`src/rtl/mmc3_scanline_irq.sv`:
```
// MMC3 scanline IRQ: filtered PPU A12 rise counter with CPU-controlled latch.
// Define MMC3_NEC_IRQ_EN for the NEC zero-test behaviour (default: Sharp).
module mmc3_scanline_irq #(
  parameter int A12_LOW_MIN = 3,
  parameter int CNT_WIDTH   = 8
) (
  input  logic                 m2,
  input  logic                 rst_n,
  input  logic                 ppu_a12,
  input  logic                 reg_we,
  input  logic [1:0]           reg_sel,
  input  logic [CNT_WIDTH-1:0] reg_data,
  output logic                 irq_n,
  output logic [CNT_WIDTH-1:0] counter_out
);

  localparam logic [2:0] LOW_MIN = 3'(A12_LOW_MIN);

  logic                 a12_s1, a12_s2, a12_s3;
  logic [2:0]           low_cnt;
  logic [CNT_WIDTH-1:0] latch, counter, cnt_next;
  logic                 reload_pending, irq_enable, irq_pending;
  logic                 ce, do_reload, fire;
  logic                 wr_latch, wr_reload, wr_ack, wr_en;

  assign wr_latch  = reg_we && (reg_sel == 2'd0);
  assign wr_reload = reg_we && (reg_sel == 2'd1);
  assign wr_ack    = reg_we && (reg_sel == 2'd2);
  assign wr_en     = reg_we && (reg_sel == 2'd3);

  assign ce = a12_s2 & ~a12_s3 & (low_cnt >= LOW_MIN);

  always_comb begin
    do_reload = (counter == '0) || reload_pending;
    cnt_next  = do_reload ? latch : counter - CNT_WIDTH'(1);
`ifdef MMC3_NEC_IRQ_EN
    // NEC parts only fire when the counter actually transitions to zero
    fire = ce && (cnt_next == '0) && irq_enable &&
           ((counter != '0) || reload_pending);
`else
    fire = ce && (cnt_next == '0) && irq_enable;
`endif
  end

  always_ff @(posedge m2 or negedge rst_n) begin
    if (!rst_n) begin
      a12_s1 <= 1'b0;
      a12_s2 <= 1'b0;
      a12_s3 <= 1'b0;
      low_cnt <= 3'd0;
    end else begin
      a12_s1 <= ppu_a12;
      a12_s2 <= a12_s1;
      a12_s3 <= a12_s2;
      if (a12_s2)
        low_cnt <= 3'd0;
      else if (low_cnt != 3'd7)
        low_cnt <= low_cnt + 3'd1;
    end
  end

  always_ff @(posedge m2 or negedge rst_n) begin
    if (!rst_n) begin
      latch          <= '0;
      counter        <= '0;
      reload_pending <= 1'b0;
      irq_enable     <= 1'b0;
      irq_pending    <= 1'b0;
    end else begin
      if (wr_latch)
        latch <= reg_data;
      // CPU reload write wins over a coincident clock event
      if (wr_reload) begin
        counter        <= '0;
        reload_pending <= 1'b1;
      end else if (ce) begin
        counter        <= cnt_next;
        reload_pending <= 1'b0;
      end
      if (wr_ack)
        irq_enable <= 1'b0;
      else if (wr_en)
        irq_enable <= 1'b1;
      if (wr_ack)
        irq_pending <= 1'b0;
      else if (fire)
        irq_pending <= 1'b1;
    end
  end

  assign irq_n       = ~irq_pending;
  assign counter_out = counter;

endmodule

```
`config.mk`:
```
export PLATFORM = ihp-sg13g2
export DESIGN_NAME = mmc3_scanline_irq
export DESIGN_NICKNAME = d
export VERILOG_FILES = /design/src/rtl/mmc3_scanline_irq.sv
export SDC_FILE = /design/constraint.sdc
export NUM_CORES = 1
export LEC_CHECK = 0
export BUFFER_PORTS_ARGS = -buffer_cell sg13g2_buf_2
export CAP_MARGIN = 20
export CORE_MARGIN = 22
export CORE_UTILIZATION = 48
export DETAILED_ROUTE_END_ITERATION = 12
export PLACE_DENSITY = 0.68
export SYNTH_ARGS = -nofsm -noshare
export SYNTH_HDL_FRONTEND = slang
export SYNTH_SLANG_ARGS = --single-unit
```
`constraint.sdc`:
```
create_clock -name m2 -period 2.2 [get_ports m2]
set_input_delay 0.11 -clock m2 [delete_from_list [all_inputs] [get_ports m2]]
set_output_delay 0.11 -clock m2 [all_outputs]
set_load 0.01 [all_outputs]
```
Yosys cells after proc, flatten, opt, wreduce, memory -nomap -nowiden. Cells that the tools add are included. W data, S select, Z words.

Add/subtract/negate cells: 2. $lt $le $gt $ge: 1. Eq/ne operators: 4. Mux-type cells: 11. Bitwise operators: 4. Reductions and logical operators: 14.

Operators with widths (number): $mux W8 (3); $logic_not A8 Y1 (2); $reduce_bool A2 Y1 (4); $sub A8 B1 Y8 const B (1); $logic_and A1 B1 Y1 (6); $mux W1 (6); $mux W3 (2); $eq A2 B2 Y1 const B (2); $add A3 B1 Y3 const B (1); $ge A3 B2 Y1 const B (1); $ne A3 B3 Y1 const B (1); $and A1 B1 Y1 (2); $eq A2 B1 Y1 const B (1); $logic_not A2 Y1 (1); $not A1 Y1 (2); $logic_or A1 B1 Y1 (1).

Flip-flop bits (word level): 25. Bits of input ports: 14. Output and inout bits: 9. Logic and storage cells: 45.

Longest topological paths before layout. Gate-level depths: netlist of run 1.

Depth in word-level cells: 8. Gate-level depth with buffers: 6. Mapped depth without buffers: 5.

Least setup slack after synthesis of run 1. No wires, ideal clock.

Kind: register -> register. Start: register counter[0] (netlist: counter_out[0]). End: register counter[3] (netlist: counter_out[3]). Library setup time: 135 ps. Arrival: 939 ps. Data required time: 2065 ps. Setup slack: 1127 ps. Stages on the path, launching flop included: 6. Buffers on the path: 0. Period minus slack after synthesis: 1073 ps. Cells stage by stage: dfrbpq_1 nor4_2 a21oi_2 mux2_1 a22oi_1 nor2_1.

Longest elaborated chain between the ends: 5. Elaborated cells between the ends (all ways): 6. Classes of those cells: add/sub: 1; mux: 3; reduce/logical: 2.

RTL lines: start, declared (line 21) `logic [CNT_WIDTH-1:0] latch, counter, cnt_next;`; start signal, assigned (line 77) `counter <= cnt_next;`; branches (longest 2 deep; another with $sub A8 B1 Y8); $mux W8 * (line 35) `cnt_next = do_reload ? latch : counter - CNT_WIDTH'(1);`; $mux W8 * (line 76) `end else if (ce) begin`; $mux W8 * (line 73) `if (wr_reload) begin`.

Mark *: on every way between the ends. The select of a mux whose other input is x is not followed. A chain may end at the register's enable or synchronous reset.

Final worst setup path of run 1.
Start: register a12_s2. End: register counter[6] (netlist: counter_out[6]).

Longest elaborated chain between the ends: 3.

RTL lines: start, declared (line 19) `logic a12_s1, a12_s2, a12_s3;`; start signal, assigned (line 53) `a12_s2 <= a12_s1;`; $and A1 B1 Y1 (2 in series) (line 31) `assign ce = a12_s2 & ~a12_s3 & (low_cnt >= LOW_MIN);`; $reduce_bool A2 Y1 (no line).

No other way between the ends.

==> flow_summary.json, run 1 <==
{
  "finalWorstSetupSlack_ps": 907,
  "cp_max_fo": 8,
  "syn_area_per_cell_um2": 17.3,
  "fillCellCount": 263,
  "muxShareOfSynthArea_pct": 7.06,
  "place_area_mm2": 0.00254,
  "p_per_area_mw_per_mm2": 435,
  "yosysWarnings": 1,
  "maxSlewHeadroom_pct": 86.2,
  "hpwlAfterDp_um": 3100,
  "syn-num-nets": 149,
  "die_h_um": 114,
  "viasPerCell": 6.28,
  "dp_slack_ps": 942,
  "tightest_slew_ps": 347,
  "ys_ff_latch": 25,
  "start_kind": "flop",
  "multi_input_area_mm2": 0.00102,
  "cp.arrival_ps": 1340,
  "finalSetupViolations": 0,
  "wire_per_inst_um": 24.0,
  "tap_cells": 0,
  "syn_inst": 135,
  "path_class": "flop to flop",
  "clock-skew-final_ps": 4.95,
  "synth_simple_gate_area_share_pct": 20.8,
  "core-area_mm2": 0.00474,
  "grt_use_total_pct": 4.91,
  "final_cell_count_no_fill": 170,
  "p_leak_nw": 144,
  "port_buffers": 22,
  "netlist_area_mm2": 0.00234,
  "grt_pass1_wl_um": 6730,
  "core.rowCount": 18,
  "area_growth_pct": 13.2,
  "die_x_um": 114,
  "placed_cells": 161,
  "cp.required_ps": 2250,
  "layout-drive-gt1-share_pct": 19.4,
  "synth-seq-area-share_pct": 52.4,
  "maxCapViolations": 0,
  "clkLatencyLatePin_ps": 190,
  "globalRoute.totalOverflow": 0,
  "initial_utilization_pct": 49.4,
  "finalWeightedCongestion": 0.492,
  "clk_path_buf_depth": 2,
  "ctsRootBufferMaster": "buf_4",
  "numCtsBuffers": 5,
  "min_period_over_period_pct": 58.8,
  "grt_setup_unrepaired": "no",
  "vias": 1068,
  "ios": 23,
  "end_kind": "flop",
  "antenna_found_initial": 0,
  "drv_slew": 0,
  "fmax_ghz": 0.773,
  "num-nets-final": 183,
  "tns_ps": 0,
  "drv_fanout": 0,
  "regArea_mm2": 0.00122,
  "fin_crit_ps": 1290,
  "synth_comb_area_leader": "simple AND/OR/NAND/NOR gates",
  "drt_iter0_drc": 54,
  "finalHoldViolations": 0,
  "synth_compound_area_share_pct": 15.6,
  "hold_ws_ps": 72.6,
  "ctsHtreeMaxLevel": 2,
  "first_global_vias": 1073,
  "grt_start_max_net_pins": 9,
  "drcViolationCount": 0,
  "yosys.area_share.xor_xnor_pct": 0,
  "finalPower_mw": 1.15,
  "utilization_pct": 55.9,
  "status": "complete, no violations",
  "firstDrtPassIters": 4,
  "synth.distinct_cells": 29,
  "cts.clk_slew.worst_paths_ps": 50,
  "die_area_mm2": 0.0130,
  "clock_sinks": 25,
  "max-vdd-ir-drop_mv": 2.35,
  "hold_class": "input pin to flop",
  "wirelength_um": 4080,
  "n_antenna_cell": 0,
  "cts_tree": "built",
  "fin_area_mm2": 0.00265,
  "ant_nets": 0
}
==> per-layer routing <==
layer   global-route usage (%)  vias up  wire length, um
Metal1                       -      567                -
Metal2                    13.1      475             2250
Metal3                    7.30       26             1740
Metal4                       0        0               96
Metal5                       0        -                0
==> state kept, by name (all words and copies together), names as in the netlist <==
register,flops
a12_s3,1
a12_s1,1
counter_out,8
latch,8
low_cnt,3
irq_pending,1
reload_pending,1
a12_s2,1
irq_enable,1
==> where the power goes <==
group | internal [mW] | total, mW | switching [mW]
Clock | 0.0882 | 0.189 | 0.100
Sequential | 0.688 | 0.734 | 0.0461
Combinational | 0.109 | 0.228 | 0.119
==> worst max-delay path: stages (launching register included) <==
cell and delay, ps:
dfrbpq_1 220, nor2b_1 130, nor2b_1 320, buf_1 220
a21oi_1 90, nor4_1 170
==> final cells by class <==
class / count / share of cell area (%)
multi-input cells: 98 / 38.4
inverters: 8 / 1.64
repair buffers: 31 / 10.3
flip-flops and latches: 25 / 46.3
clock buffers: 5 / 2.74
clock inverters: 3 / 0.617
==> logic make-up after synthesis <==
family	after synthesis
AOI/OAI and AO/OA	37
buffers and inverters	12
DFF	25
muxes	9
and+or+nand+nor	52
==> cell usage after synthesis <==
master / instances / area share, %
nand2b_1: 2 / 0.78
a21oi_1: 11 / 4.3
nand4_1: 1 / 0.47
nor2_1: 10 / 3.1
nor3_1: 8 / 3.1
buf_8: 1 / 1.0
buf_4: 1 / 0.62
or2_1: 2 / 0.78
nand3_1: 2 / 0.78
mux2_1: 8 / 6.2
or4_1: 1 / 0.62
nor4_1: 2 / 0.93
nor2b_1: 4 / 1.6
nor4_2: 2 / 1.9
mux2_2: 1 / 0.85
and3_1: 1 / 0.54
a221oi_1: 1 / 0.62
or2_2: 1 / 0.47
nand3b_1: 2 / 1.1
nand2_1: 13 / 4.0
or4_2: 1 / 0.70
a22oi_1: 4 / 1.9
dfrbpq_1: 25 / 52
inv_1: 8 / 1.9
o21ai_1: 17 / 6.6
buf_2: 1 / 0.39
a21oi_2: 1 / 0.62
a21o_1: 3 / 1.6
buf_1: 1 / 0.31
==> final timing paths <==
path                                  end        start  cells past startpoint  slack [ps]
max in group asynchronous      low_cnt[0]        rst_n                      3        1580
max reg2reg                counter_out[6]       a12_s2                      5         910
min reg2reg                        a12_s2       a12_s1                      0         200
min                              latch[5]  reg_data[5]                      3          70
max                        counter_out[6]       a12_s2                      5         910
min in group asynchronous        latch[7]        rst_n                      1         110
==> placed cells by master, fill, tap and decap left out, types with 5 or more instances in the layout <==
master / instances
nor3_1: 8
buf_4: 5
a21oi_1: 11
nor2_1: 10
buf_2: 22
mux2_1: 8
buf_1: 8
nand2_1: 13
dfrbpq_1: 25
o21ai_1: 17
inv_1: 11
==> what timing repair did <==
action,4_1_cts,5_1_grt
gates resized for setup,0,0
setup buffers,0,0
hold buffers,1,0
hold endpoints to repair,1,0
Note: power is estimated with default switching activity, not from simulation.
==> run 2: changes to the inputs <==
- clock period: 2.2 -> 1.3 ns (I/O delays scaled with it)
==> run 2 against run 1 <==
Net effect: routed wire length is 0.17% lower; clock skew is 3.1 ps lower; die area stayed put; flip-flop and latch count stayed put; worst hold slack worse by 38 ps; cell count is 1.8% higher; clock power is 62% higher; sequential power is 69% higher; via count is 0.47% lower; utilization is 0.84 points higher; global-route usage is 0.074 points lower; largest power group unchanged.
==> flow_summary.json, run 2 (synthesis results as in run 1) <==
{
  "layout_commonest_cell": "dfrbpq_1",
  "cts_resized": 0,
  "finalWorstSetupSlack_ps": 120,
  "ctsRootBufferMaster": "buf_4",
  "drcViolationCount": 0,
  "clock-skew-final_ps": 1.87,
  "die_h_um": 114,
  "maxSlewHeadroom_pct": 86.8,
  "area_growth_pct": 14.9,
  "maxCapViolations": 0,
  "ctsHtreeMaxLevel": 2,
  "grt_pass1_wl_um": 6580,
  "num-nets-final": 186,
  "fmax_ghz": 0.848,
  "layout-drive-gt1-share_pct": 20.2,
  "end_kind": "flop",
  "globalRoute.totalOverflow": 0,
  "tightest_slew_ps": 330,
  "layout_common_cells": "25 x dfrbpq_1, 23 x buf_2, 17 x o21ai_1",
  "status": "complete, no violations",
  "grt_start_max_net_pins": 9,
  "grt_use_total_pct": 4.84,
  "clock_sinks": 25,
  "wirelength_um": 4080,
  "finalPower_mw": 1.95,
  "cts_tree": "built",
  "die_x_um": 114,
  "regArea_mm2": 0.00122,
  "p_per_area_mw_per_mm2": 727,
  "wl_metal4_um": 82,
  "max-vdd-ir-drop_mv": 13.4,
  "wl_metal2_um": 2270,
  "n_antenna_cell": 0,
  "drt_iter0_drc": 66,
  "cts_setup_buffers": 0,
  "viasPerCell": 6.14,
  "ant_nets": 0,
  "finalSetupViolations": 0,
  "core.rowCount": 18,
  "fillCellCount": 256,
  "clkLatencyLatePin_ps": 190,
  "wire_per_inst_um": 23.6,
  "tap_cells": 0,
  "grt_setup_unrepaired": "no",
  "path_class": "flop to flop",
  "start_kind": "flop",
  "finalWeightedCongestion": 0.493,
  "p_leak_nw": 142,
  "fin_crit_ps": 1180,
  "drv_fanout": 0,
  "dp_slack_ps": 133,
  "core-area_mm2": 0.00474,
  "hpwlAfterDp_um": 3240,
  "firstDrtPassIters": 4,
  "route.metal3.wl_um": 1730,
  "numCtsBuffers": 5,
  "utilization_pct": 56.7,
  "initial_utilization_pct": 49.4,
  "tns_ps": 0,
  "multi_input_area_mm2": 0.00102,
  "port_buffers": 22,
  "finalHoldViolations": 0,
  "cts.clk_slew.worst_paths_ps": 40,
  "cp.required_ps": 1360,
  "antenna_found_initial": 0,
  "cp_max_fo": 7,
  "die_area_mm2": 0.0130,
  "clk_path_buf_depth": 2,
  "hold_class": "input pin to flop",
  "cp.arrival_ps": 1240,
  "vias": 1063,
  "ios": 23,
  "min_period_over_period_pct": 90.7,
  "drv_slew": 0,
  "first_global_vias": 1037
}
## run 2: changes by cell type in the layout (fill, tap and decap cells not counted), sizes merged
cell,previous run,this run
buf,35,38
## run 2: path summary, 6_finish.rpt
| check | start | endpoint | slack (ps) | depth (start not counted) |
|---|---|---|---|---|
| setup / recovery | counter_out[5] | irq_pending | 120 | 5 |
| hold / removal | reg_data[4] | latch[4] | 30 | 3 |
| setup reg to reg | counter_out[5] | irq_pending | 120 | 5 |
| hold reg to reg | a12_s1 | a12_s2 | 200 | 0 |
| max in group asynchronous | rst_n | low_cnt[2] | 890 | 2 |
| min in group asynchronous | rst_n | latch[2] | 120 | 1 |
## run 2: timing repair
item	4_1_cts	5_1_grt
endpoints found under the setup margin	0	0
hold buffers	1	0
endpoints found under the hold margin	1	0
## run 2: area by class of cell
| class | count | area share, % |
|---|---|---|
| multi-input combinational | 98 | 37.8 |
| sequential | 25 | 45.6 |
| inverter | 8 | 1.62 |
| clock inverter | 3 | 0.608 |
| timing repair buffer | 34 | 11.7 |
| clock buffer | 5 | 2.70 |
## run 2: per-layer routing
layer | vias to the layer above | share of wire, % | track usage, %
Metal4 | 0 | 2.0 | 0
Metal5 | - | 0 | 0
Metal1 | 576 | - | -
Metal2 | 468 | 56 | 13.1
Metal3 | 19 | 42 | 7.10
## run 2: critical path: stages (launching register included)
cell	delay [ps]
dfrbpq_1	250
nor4_2	240
a21o_1	160
a22oi_1	80
or4_1	220
o21ai_1	100
## run 2: per-stage QoR
step / hold WS (ps) / instance area, um^2 / cells
after floorplan: 97.2 / 2340 / 135
after CTS: 28.2 / 2690 / 173
after detailed placement: 156 / 2580 / 164
after global routing: 27.4 / 2690 / 173
final: 34.2 / 2690 / 173
after global placement: 156 / 2580 / 164
## run 2: power breakdown
part | internal (mW) | total, mW | switching [mW]
sequential | 1.16 | 1.24 | 0.0789
clock | 0.149 | 0.307 | 0.158
combinational | 0.200 | 0.404 | 0.205
total | 1.51 | 1.95 | 0.441
==> run 3: changes to the inputs <==
- CORE_UTILIZATION: 48 -> 40
- HOLD_SLACK_MARGIN: unset -> 0.12
- PLACE_DENSITY: 0.68 -> 0.58
==> run 3 against run 2 <==
Net effect: critical path type unchanged; via count up 10%; cell count up 8.7%; clock skew up 1.6 ps; global-route usage down 0.31 points; flip-flop and latch count unchanged; setup slack better by 6.0 ps; highest routed layer unchanged; largest cell class unchanged.
==> flow_summary.json, run 3 (synthesis results as in run 1) <==
{
  "path_class": "flop to flop",
  "end_kind": "flop",
  "min_from": "reg_sel[1]",
  "clk_path_buf_depth": 2,
  "clkLatencyLatePin_ps": 200,
  "wire_per_inst_um": 23.6,
  "finalPower_mw": 1.99,
  "firstDrtPassIters": 4,
  "p_switching_uw": 458,
  "ctsRootBufferMaster": "buf_4",
  "clock-skew-final_ps": 3.51,
  "die_h_um": 120,
  "core.rowCount": 20,
  "max-vdd-ir-drop_mv": 3.32,
  "utilization_pct": 50.1,
  "cts.clk_slew.worst_paths_ps": 50,
  "layout-drive-gt1-share_pct": 18.1,
  "cpMostUsedCell": "nor3_1",
  "ff2ff_setup_slack_ps": 130,
  "grt_pass1_wl_um": 7140,
  "hold_class": "input pin to flop",
  "cp.required_ps": 1370,
  "fmax_ghz": 0.852,
  "place_area_mm2": 0.00259,
  "tns_ps": 0,
  "finalHoldViolations": 0,
  "viasPerCell": 6.23,
  "wirelength_um": 4440,
  "ios": 23,
  "drcViolationCount": 0,
  "p_int_mw": 1.53,
  "hpwlAfterDp_um": 3360,
  "fin_area_mm2": 0.00289,
  "cp_max_fo": 8,
  "area_growth_pct": 23.5,
  "crit_path_max_incr_delay_ps": 300,
  "cts_setup_buffers": 0,
  "status": "complete, no violations",
  "tightest_slew_ps": 310,
  "tap_cells": 0,
  "n_antenna_cell": 0,
  "swShare_pct": 23.1,
  "drv_fanout": 0,
  "cp_num_buf_inv": 0,
  "layout_common_cells": "25 x dfrbpq_1, 23 x buf_2, 17 x o21ai_1",
  "globalRoute.totalOverflow": 0,
  "clkPwrFrac_pct": 16.0,
  "first_global_vias": 1154,
  "num-nets-final": 201,
  "grt_setup_unrepaired": "no",
  "maxSlewHeadroom_pct": 87.6,
  "core-area_mm2": 0.00577,
  "cp-startpoint": "counter_out[0]",
  "r2r-start": "counter_out[0]",
  "port_buffers": 22,
  "antenna_found_initial": 0,
  "pwr-share-comb_pct": 21.9,
  "hold_ws_ps": 129,
  "cp_slowest_cell": "or4_2",
  "finalSetupViolations": 0,
  "vias": 1171,
  "grt_start_max_net_pins": 9,
  "ctsHtreeMaxLevel": 2,
  "crit_chain": "or4_2 > nor3_1 > nor3_1 > or4_1 > o21ai_1",
  "die_area_mm2": 0.0145,
  "finalWeightedCongestion": 0.506,
  "cp_top_family": "simple AND/OR/NAND/NOR gates",
  "initial_utilization_pct": 40.5,
  "numCtsBuffers": 5,
  "layout_commonest_cell": "dfrbpq_1",
  "grt_use_total_pct": 4.53,
  "start_kind": "flop",
  "p_leak_nw": 198,
  "fin_crit_ps": 1170,
  "maxCapViolations": 0,
  "cts_tree": "built",
  "pwr-share-seq_pct": 62.1,
  "clock_sinks": 25,
  "drt_iter0_drc": 80,
  "die_x_um": 120,
  "min_period_over_period_pct": 90.3,
  "ant_nets": 0,
  "drv_slew": 0,
  "cp.arrival_ps": 1250,
  "p_per_area_mw_per_mm2": 688
}
-- run 3: changes by cell type in the layout (fill, tap and decap cells not counted), sizes merged --
| cell | delta |
|---|---|
| dlygate4sd3 | +12 |
| buf | +3 |
-- run 3: area by class of cell --
cell class                      instances  area [um^2]
Inverter                                8         43.5
Clock inverter                          3         16.3
Multi-Input combinational cell         98         1020
Fill cell                             327         2880
Sequential cell                        25         1220
Timing Repair Buffer                   49          515
Clock buffer                            5         72.6
-- run 3: repair_timing --
action,in CTS,in global routing
hold buffers,13,0
hold endpoints to repair,14,0
resized for setup,0,0
-- run 3: worst register-to-register path, delay by kind of cell, from the launching register on --
kind            cells  stage delay [ps]
simple gates        4              710
flops               1              250
compound gates      1               90
-- run 3: worst paths after layout --
check | end | cells past startpoint
max in group asynchronous | counter_out[3] | 3
min in group asynchronous | irq_enable | 2
setup reg to reg | irq_pending | 5
hold / removal | counter_out[5] | 3
hold reg to reg | a12_s2 | 0
setup / recovery | irq_pending | 5
-- run 3: per-stage QoR --
step | cells | worst slack (ps)
after floorplan | 135 | 227
after global placement | 167 | 164
after detailed placement | 167 | 148
after CTS | 188 | 121
after global routing | 188 | 54.3
final | 188 | 126
-- run 3: power groups by stage --
stage               registers, mW  clock network (mW)  logic [mW]
floorplan                    1.24                   0       0.278
global placement             1.25                   0       0.406
detailed placement           1.25                   0       0.405
CTS                          1.24               0.329       0.431
global route                 1.25               0.354       0.474
finish                       1.23               0.318       0.434
-- run 3: routing by layer --
metal	global-route usage (%)	routed length, um
Metal2	11.4	2240
Metal3	7.26	2090
Metal4	0	110
Metal5	0	0
